--- src/rtl/ltp_pkg.sv ---
// Shared types and default parameters for the multi-channel level-to-pulse converter.
// The optional debounce filter is enabled by defining LTP_DEBOUNCE_EN.
package ltp_pkg;

    typedef enum logic [1:0] {
        LTP_OFF  = 2'b00,
        LTP_RISE = 2'b01,
        LTP_FALL = 2'b10,
        LTP_BOTH = 2'b11
    } edge_mode_e;

    localparam int LTP_N_CH_DEF        = 4;
    localparam int LTP_SYNC_STAGES_DEF = 2;
    localparam int LTP_PULSE_LEN_DEF   = 1;
    localparam int LTP_DB_CYCLES_DEF   = 4;

    function automatic logic mode_qualifies(edge_mode_e mode, logic rise, logic fall);
        logic q;
        unique case (mode)
            LTP_RISE: q = rise;
            LTP_FALL: q = fall;
            LTP_BOTH: q = rise | fall;
            default:  q = 1'b0;
        endcase
        return q;
    endfunction

endpackage

--- src/rtl/ltp_channel.sv ---
// One channel: synchroniser, optional debounce (LTP_DEBOUNCE_EN), edge detect,
// retriggerable pulse stretcher and sticky event flag.
module ltp_channel
    import ltp_pkg::*;
#(
    parameter int SYNC_STAGES = LTP_SYNC_STAGES_DEF,
    parameter int PULSE_LEN   = LTP_PULSE_LEN_DEF,
    parameter int DB_CYCLES   = LTP_DB_CYCLES_DEF
) (
    input  logic       clk,
    input  logic       rst,
    input  logic       level_i,
    input  edge_mode_e mode_i,
    input  logic       evt_clr_i,
    output logic       pulse_o,
    output logic       evt_flag_o
);

    localparam int CNT_W = $clog2(PULSE_LEN + 1);
    localparam logic [CNT_W-1:0] CNT_LOAD = CNT_W'(PULSE_LEN);

    logic [SYNC_STAGES-1:0] sync_q;
    logic                   sync;
    logic                   filt;
    logic                   prev_q;
    logic                   rise;
    logic                   fall;
    logic                   qualify;
    logic [CNT_W-1:0]       cnt_q;
    logic [CNT_W-1:0]       cnt_d;
    logic                   pulse_q;
    logic                   evt_q;
    logic                   evt_d;

    always_ff @(posedge clk or negedge rst) begin
        if (!rst) begin
            sync_q <= '0;
        end else begin
            sync_q <= {sync_q[SYNC_STAGES-2:0], level_i};
        end
    end

    assign sync = sync_q[SYNC_STAGES-1];

`ifdef LTP_DEBOUNCE_EN
    localparam int DBC_W = $clog2(DB_CYCLES);
    localparam logic [DBC_W-1:0] DBC_LAST = DBC_W'(DB_CYCLES - 1);

    logic [DBC_W-1:0] dbc_q;
    logic             filt_q;

    // filt only follows sync after DB_CYCLES consecutive disagreeing cycles.
    always_ff @(posedge clk or negedge rst) begin
        if (!rst) begin
            dbc_q  <= '0;
            filt_q <= 1'b0;
        end else if (sync == filt_q) begin
            dbc_q <= '0;
        end else if (dbc_q == DBC_LAST) begin
            filt_q <= sync;
            dbc_q  <= '0;
        end else begin
            dbc_q <= dbc_q + 1'b1;
        end
    end

    assign filt = filt_q;
`else
    assign filt = sync;
`endif

    assign rise    = filt & ~prev_q;
    assign fall    = ~filt & prev_q;
    assign qualify = mode_qualifies(mode_i, rise, fall);

    // A new edge reloads the full length, so overlapping pulses merge.
    always_comb begin
        cnt_d = cnt_q;
        if (qualify) begin
            cnt_d = CNT_LOAD;
        end else if (cnt_q != '0) begin
            cnt_d = cnt_q - 1'b1;
        end
    end

    assign evt_d = qualify | (evt_q & ~evt_clr_i);

    always_ff @(posedge clk or negedge rst) begin
        if (!rst) begin
            prev_q  <= 1'b0;
            cnt_q   <= '0;
            pulse_q <= 1'b0;
            evt_q   <= 1'b0;
        end else begin
            prev_q  <= filt;
            cnt_q   <= cnt_d;
            pulse_q <= (cnt_d != '0);
            evt_q   <= evt_d;
        end
    end

    assign pulse_o    = pulse_q;
    assign evt_flag_o = evt_q;

endmodule

--- src/rtl/ltp_multi.sv ---
// Multi-channel level-to-pulse converter: N_CH independent channels plus a pulse OR.
// Define LTP_DEBOUNCE_EN to add a per-channel debounce filter.
module ltp_multi
    import ltp_pkg::*;
#(
    parameter int N_CH        = LTP_N_CH_DEF,
    parameter int SYNC_STAGES = LTP_SYNC_STAGES_DEF,
    parameter int PULSE_LEN   = LTP_PULSE_LEN_DEF,
    parameter int DB_CYCLES   = LTP_DB_CYCLES_DEF
) (
    input  logic              clk,
    input  logic              rst,
    input  logic [N_CH-1:0]   level_in,
    input  logic [2*N_CH-1:0] edge_mode,
    input  logic [N_CH-1:0]   evt_clr,
    output logic [N_CH-1:0]   pulse_out,
    output logic              pulse_any,
    output logic [N_CH-1:0]   evt_flag
);

    genvar gi;
    generate
        for (gi = 0; gi < N_CH; gi++) begin : g_ch
            ltp_channel #(
                .SYNC_STAGES (SYNC_STAGES),
                .PULSE_LEN   (PULSE_LEN),
                .DB_CYCLES   (DB_CYCLES)
            ) u_ch (
                .clk        (clk),
                .rst        (rst),
                .level_i    (level_in[gi]),
                .mode_i     (edge_mode_e'(edge_mode[2*gi+1:2*gi])),
                .evt_clr_i  (evt_clr[gi]),
                .pulse_o    (pulse_out[gi]),
                .evt_flag_o (evt_flag[gi])
            );
        end
    endgenerate

    assign pulse_any = |pulse_out;

endmodule

--- config.mk ---
export PLATFORM = ihp-sg13g2
export DESIGN_NAME = ltp_multi
export DESIGN_NICKNAME = d
export VERILOG_FILES = /design/src/rtl/ltp_pkg.sv /design/src/rtl/ltp_channel.sv /design/src/rtl/ltp_multi.sv
export SDC_FILE = /design/constraint.sdc
export NUM_CORES = 1
export LEC_CHECK = 0
export CAP_MARGIN = 0
export CELL_PAD_IN_SITES_DETAIL_PLACEMENT = 0
export CELL_PAD_IN_SITES_GLOBAL_PLACEMENT = 1
export CORE_AREA = 25 25 88 91
export DETAILED_ROUTE_END_ITERATION = 10
export DIE_AREA = 0 0 113 116
export DONT_BUFFER_PORTS = 1
export HOLD_SLACK_MARGIN = 0.05
export PLACE_DENSITY = 0.64
export SLEW_MARGIN = 20
export SYNTH_ARGS = -nofsm -noshare
export SYNTH_HDL_FRONTEND = slang
export SYNTH_SLANG_ARGS = --single-unit
--- constraint.sdc ---
create_clock -name clk -period 1.38 [get_ports clk]
set_clock_uncertainty 0.15 [all_clocks]
set_input_delay 0 -clock clk [delete_from_list [all_inputs] [get_ports clk]]
set_output_delay 0 -clock clk [all_outputs]
set_load 0.05 [all_outputs]
# Word level (Yosys, flattened, before mapping)
# Cells that the tools add are included.
# word_totals
register_bits	20
latchBits	0
mem_bits_rw	0
mem_bits_ro	0
inputBits	18
wordCells	77
memories	0
# classes
add_sub_neg	4
multipliers	0
n_div	0
magnitude_cmp	0
eq_ne	12
shift	0
mux	12
n_bitwise	32
n_reduce_logical	1
# ops
cell	n
2-bit == test (second input constant)	8
1-bit AND	12
1-bit NOT	12
1-bit one-hot mux with 3 select lines	4
2-bit by 1-bit == test with 1-bit output (second input constant)	4
1-bit two-way mux	8
1-bit bitwise OR	8
4-bit OR reduction	1
1-bit subtractor (second input constant)	4

# Logic depth before layout (Yosys ltp)
# Gate-level depths: netlist of the first run.
# depth
word_depth	5
ltp_mapped	2
mapped_depth_nobuf	2

# Modules after synthesis
# Synthesis of the first run repeated with hierarchy kept, for this count alone.
# hier_totals
cells_unflattened	41
area_unflattened_um2	1197.5
# by_module_without_submodules
mod	n_inst	cells_per_inst	area_each_um2	seq_area_each_um2
ltp_channel	4	10	295.7	244.9
ltp_multi	1	1	14.5	0.0

# Worst setup path before layout of the first run
# OpenSTA, ideal clock, no wires.
# synth_timing
path_type	register -> output
from	register, netlist name g_ch[0].u_ch.cnt_q
to	output port pulse_any
arrival_ns	0.498
required_time_ns	1.230
setup_slack_ns	0.732
path_stages_with_launch	2
path_buffers	0
path_cell_list	dfrbpq_1 -> or4_1
# synth_rtl
item	line_no	source
end, declared	ltp_multi.sv:17	output logic pulse_any,

# Final worst setup path of the first run
# layout_timing
from	register g_ch[0].u_ch.evt_q
to	register g_ch[0].u_ch.evt_q
# layout_between
elab_chain_cells	2
# layout_lines
item	line_no	source
start, declared	ltp_channel.sv:32	logic evt_q;
start signal, assigned	ltp_channel.sv:98	evt_q <= evt_d;
1-bit AND	ltp_channel.sv:86	assign evt_d = qualify | (evt_q & ~evt_clr_i);
1-bit bitwise OR	ltp_channel.sv:86	
named net g_ch[0].u_ch.evt_d	ltp_channel.sv:33	logic evt_d;
# The timed path passes the listed nets, and every way through them passes these cells.

==> results of run 1 <==
cell families (layout without fill, tap and decap cells):
group	after synthesis	after routing	synth area share
DFF	20	20	0.7803
and+or+nand+nor	21	21	0.1734
buffers and inverters	8	33	0.04624
cells in the mapped netlist (all sizes together):
library cell	n	area (um^2)
nand3b	8	101.6
or4	1	14.52
buf	8	58.06
nand2b	4	36.29
dfrbpq	20	979.8
nand2	4	29.03
nand3	4	36.29
worst reg2reg max path, stage by stage, from the launching register on:
cell and delay (ns):
dfrbpq_1 0.33, nand2b_1 0.11, nand3_1 0.06, dlygate4sd3_1 0.37
state kept, by name, summed over array words and instances (netlist names):
signal / flops
g_ch.u_ch.cnt_q: 4
g_ch.u_ch.prev_q: 4
g_ch.u_ch.evt_flag_o: 4
g_ch.u_ch.sync_q: 8
stage by stage:
step                instance area, um^2  power (W)  worst slack, ns  std cells
floorplan                          1256  0.0008895           0.7321         49
global placement                   1198  0.0008908           0.5529         41
detailed placement                 1198  0.0008917           0.5489         41
CTS                                1651   0.001129           0.2481         71
global route                       1673   0.001161           0.1725         74
finish                             1673   0.001121           0.2513         74
worst max path at each step:
stage / startpoint / endpoint / cells past startpoint
floorplan: g_ch[0].u_ch.cnt_q / pulse_any / 1
global placement: g_ch[0].u_ch.cnt_q / pulse_any / 1
detailed placement: g_ch[0].u_ch.cnt_q / pulse_any / 1
CTS: g_ch[3].u_ch.evt_flag_o / g_ch[3].u_ch.evt_flag_o / 3
global route: g_ch[3].u_ch.evt_flag_o / g_ch[3].u_ch.evt_flag_o / 3
finish: g_ch[0].u_ch.evt_flag_o / g_ch[0].u_ch.evt_flag_o / 3
power by group:
group / switching, W / total (W) / internal (W)
sequential: 0.0000459 / 0.000853 / 0.000807
clock: 0.000110 / 0.000182 / 0.0000719
combinational: 0.0000252 / 0.0000858 / 0.0000606
metal layers:
layer | vias to the layer above | routed length [um]
Metal3 | 2 | 940
Metal5 | - | 0
Metal1 | 223 | -
Metal4 | 0 | 3
Metal2 | 174 | 1225
final cells by class:
type                       instances  area share
sequential                        20      0.5857
timing repair buffer              28      0.2570
multi-input combinational         21      0.1302
clock buffer                       5     0.02711
what timing repair did:
action / CTS / global route
resized for setup: 0 / 0
hold endpoints to repair: 32 / 0
hold buffers: 25 / 0
==> reports/metrics.cfg, run 1 <==
[run_status]
outcome = completed

[synthesis]
syn-num-nets = 67
avgSynthCellArea_um2 = 25.62
syn_area_um2 = 1256
synth-seq-area-share = 0.7803
synth_cell_types = 7
yosys_warnings = 1
synth_seq_cells = 20
synthCells = 49

[clocking]
clkTransAtPathRegs_ns = 0.06
cts_setup_buffers = 0
cts.sinks = 20
cts_max_path_buffers = 2
ctsHtreeMaxLevel = 2
cts_tree = done
clk_latency_ns = 0.18
numCtsBuffers = 5
cts_root_buffer = buf_2

[routing]
drt_wl_total_um = 2169
wl_per_cell_um = 29.31
ant_nets = 0
vias = 399
dr.pass1.iters = 2
drt-initial-drc-count = 9
drc = 0
viasPerCell = 5.392

[global_route]
overflow = 0
grt_pass1_wl_um = 3268
grt_max_degree = 21
grt_pass1_vias = 449
grt_util_metal2 = 0.05872
grt_util_metal4 = 0
antenna_found_initial = 0
grt.total_usage = 0.02411
grt_busiest_layer = Metal2
gr-usage-metal3 = 0.03947

[sta]
drv_fanout = 0
fin_setup_tns_ns = 0
slew_headroom = 0.9034
hold_viol_final = 0
period_minus_slack_ns = 1.129
whs_ns = 0.04962
rsz0062_at_grt = false
setup-violations-final = 0
fin_crit_sh = 0.8179
worst_pin_slew_ns = 0.2421
drv_slew = 0
max_freq_ghz = 0.8860

[hold_path]
hp-class = reg -> reg
holdPathStages = 0
min_from = g_ch[2].u_ch.sync_q[0]
holdPathEnd = g_ch[2].u_ch.sync_q[1]

[final_layout]
diodes = 0
fillCellCount = 245
multi_input_area_um2 = 217.7
fin_nets = 94
area_growth_pct = 33.24
regArea_um2 = 979.8
final_core_util = 0.4172
layout_commonest_cell = dlygate4sd3_1
most-common-layout-cells = 25 x dlygate4sd3_1, 20 x dfrbpq_1, 8 x nand3b_1, 5 x buf_2
drive_gt1_frac = 0.06757

[die]
chipHeight_um = 116
core_um2 = 4010
die_x_um = 113
initial_core_util = 0.3131
io_pins = 27
tap_cells = 0
rows = 17
die_area_um2 = 13110

[critical_path]
crit_slowest_cell = dlygate4sd3_1
critPathArrivalTime_ns = 1.04
cp.required_ns = 1.30
critical_path_buf_inv_count = 1
crit_path_start_kind = flip-flop
cp_top_family = buffers and inverters
reg2reg_slack_ns = 0.25
criticalPathCategory = reg -> reg
reg2reg_depth = 3
reg2reg_from = g_ch[0].u_ch.evt_flag_o
cp-end-kind = flip-flop
r2r_end = g_ch[0].u_ch.evt_flag_o
path_cells = nand2b_1 > nand3_1 > dlygate4sd3_1
crit_fanout = 2
max_stage_delay_ns = 0.37

[placement]
gp_congestion = 0.5120
dp_hpwl_um = 1522
place.port_buffers = 0

[power]
irDropWorstVdd_mv = 3.971
cellPowerDensity_nw_per_um2 = 669.9
leakage_nw = 158.4

[job]
max_cap_viol_count = 0

Note: power is estimated with default switching activity, not from simulation.
==> run 2: changes to the inputs <==
clock period = 1.15 ns   (was 1.38 ns; I/O delays follow)
==> run 2 against run 1 <==
Global-route usage grew 0.13 points; final cell count grew 11%; register-to-register slack got worse by 0.14 ns; via count up 4.5%; sequential power increased by 15%; first-iteration DRC count is 100% higher; hold slack about the same; core utilization increased by 1.4 points; non-clock buffer count is 8 higher; sequential share of layout area fell by 2.0 points; count of clock-buffer cells in the layout did not move; largest cell class unchanged; highest routed layer unchanged.
==> reports/metrics.cfg, run 2 (synthesis gave the netlist of run 1 again) <==
[hold_path]
hp-class = reg -> reg
holdPathEnd = g_ch[2].u_ch.sync_q[1]
holdPathStages = 0  ; unchanged
min_from = g_ch[2].u_ch.sync_q[0]

[global_route]
overflow = 0  ; unchanged
grt_pass1_vias = 482  ; +7.3%
grt_pass1_wl_um = 3384  ; +3.5%
grt_max_degree = 21  ; unchanged
grt.total_usage = 0.02536  ; +0.001252
antenna_found_initial = 0  ; unchanged

[final_layout]
final_core_util = 0.4317  ; +0.01448
stdcell_count = 82  ; +11%
largest_reg_flops = 8  ; unchanged
drive_gt1_frac = 0.06098  ; -0.006592
diodes = 0  ; unchanged
area_growth_pct = 37.86
most-common-layout-cells = 25 x dlygate4sd3_1, 20 x dfrbpq_1, 11 x buf_1, 8 x nand3b_1, 5 x buf_2
layout_commonest_cell = dlygate4sd3_1
fillCellCount = 242  ; -1.2%
largest_register = g_ch.u_ch.sync_q
final_area_um2 = 1731  ; +3.5%
fin_nets = 102  ; +8.5%

[critical_path]
cp.required_ns = 1.07  ; -0.23 ns
crit_path_start_kind = flip-flop
r2r_end = g_ch[2].u_ch.evt_flag_o
reg2reg_depth = 3  ; unchanged
path_cells = nand3b_1 > nand3_1 > dlygate4sd3_1
crit_slowest_cell = dlygate4sd3_1
crit_fanout = 3  ; +1
criticalPathCategory = reg -> reg
cp-end-kind = flip-flop
reg2reg_from = g_ch[2].u_ch.sync_q[1]
reg2reg_slack_ns = 0.11  ; -0.14 ns
worstSetupStartpoint = g_ch[2].u_ch.sync_q[1]
critPathArrivalTime_ns = 0.96  ; -0.08 ns
max_stage_delay_ns = 0.40  ; +0.03 ns

[clocking]
cts_max_path_buffers = 2  ; unchanged
clkTransAtPathRegs_ns = 0.06  ; about the same
clk_latency_ns = 0.18  ; about the same
cts_resized = 0  ; unchanged
cts_tree = done
ctsHtreeMaxLevel = 2  ; unchanged
numCtsBuffers = 5  ; unchanged
cts.sinks = 20  ; unchanged
cts_root_buffer = buf_2

[power]
leakage_nw = 155.0  ; -2.2%
irDropWorstVdd_mv = 4.869  ; +23%
cellPowerDensity_nw_per_um2 = 785.1  ; +17%

[die]
core_um2 = 4010  ; unchanged
chipHeight_um = 116  ; unchanged
die_x_um = 113  ; unchanged
io_pins = 27  ; unchanged
initial_core_util = 0.3131  ; unchanged
rows = 17  ; unchanged
die_area_um2 = 13110  ; unchanged
tap_cells = 0  ; unchanged

[sta]
max_freq_ghz = 0.9648  ; +8.9%
drv_fanout = 0  ; unchanged
slew_headroom = 0.9086  ; +0.005176
worst_pin_slew_ns = 0.2291  ; -0.01298 ns
setup-violations-final = 0  ; unchanged
fin_crit_sh = 0.9013  ; +0.08341
fin_setup_tns_ns = 0  ; unchanged
hold_viol_final = 0  ; unchanged
rsz0062_at_grt = false
period_minus_slack_ns = 1.037  ; -0.09220 ns
drv_slew = 0  ; unchanged

[routing]
dr.pass1.iters = 2  ; unchanged
viasPerCell = 5.085  ; -5.7%
ant_nets = 0  ; unchanged
wl_per_cell_um = 27.94  ; -4.7%
vias = 417  ; +4.5%
drt_wl_total_um = 2291  ; +5.6%
drc = 0  ; unchanged
drt-initial-drc-count = 18  ; +9

[placement]
dp_cells = 49  ; +20%
gp_congestion = 0.5065  ; -1.1%
placed_cell_area_um2 = 1256  ; +4.8%
dp_hpwl_um = 1527  ; +0.36%
place.port_buffers = 0  ; unchanged

[job]
max_cap_viol_count = 0  ; unchanged

[run_status]
outcome = completed

## run 2: changes by cell type in the layout (fill, tap and decap cells not counted)
| cell | delta |
|---|---|
| buf_1 | +8 |
## run 2: cell type report
class	instances	area (um^2)	share of cell area
flip-flops and latches	20	979.8	0.5660
repair buffers	36	488.1	0.2820
multi-input cells	21	217.7	0.1258
clock buffers	5	45.36	0.02621
## run 2: critical path, delay by kind of cell, from the launching register on
family / cells / cell delay, ns
buf+inv: 1 / 0.40
flops: 1 / 0.20
simple gates: 2 / 0.18
## run 2: power breakdown
group | total [W] | internal [W] | switching (W)
Sequential | 0.000979 | 0.000968 | 0.0000110
Combinational | 0.000158 | 0.0000801 | 0.0000774
Clock | 0.000223 | 0.0000864 | 0.000136
## run 2: through the flow
step	hold slack (ns)	setup slack [ns]	power (W)
finish	0.04958	0.1135	0.001359
global route	0.05503	0.07589	0.001411
CTS	0.05043	0.1413	0.001371
detailed placement	-0.1175	0.4744	0.001079
global placement	-0.1175	0.4873	0.001078
floorplan	-0.1178	0.5021	0.001067
## run 2: repair_timing
item	CTS	global route
setup buffers	0	0
setup endpoints to repair	0	0
endpoints found under the hold margin	32	0
hold buffers	25	0
## run 2: metal layers
metal   routed length, um  up-vias  track usage
Metal1                  -      241            -
Metal2               1338      174      0.06470
Metal5                  0        -            0
Metal4                  1        0            0
Metal3                951        2      0.03919
## run 2: how the worst max path moves through the flow
stage | endpoint | slack, ns | cells after the start
final | g_ch[2].u_ch.evt_flag_o | 0.11 | 3
after global routing | g_ch[2].u_ch.evt_flag_o | 0.08 | 3
after CTS | g_ch[2].u_ch.evt_flag_o | 0.14 | 3
after detailed placement | pulse_any | 0.47 | 1
after global placement | pulse_any | 0.49 | 1
after floorplan | pulse_any | 0.50 | 1
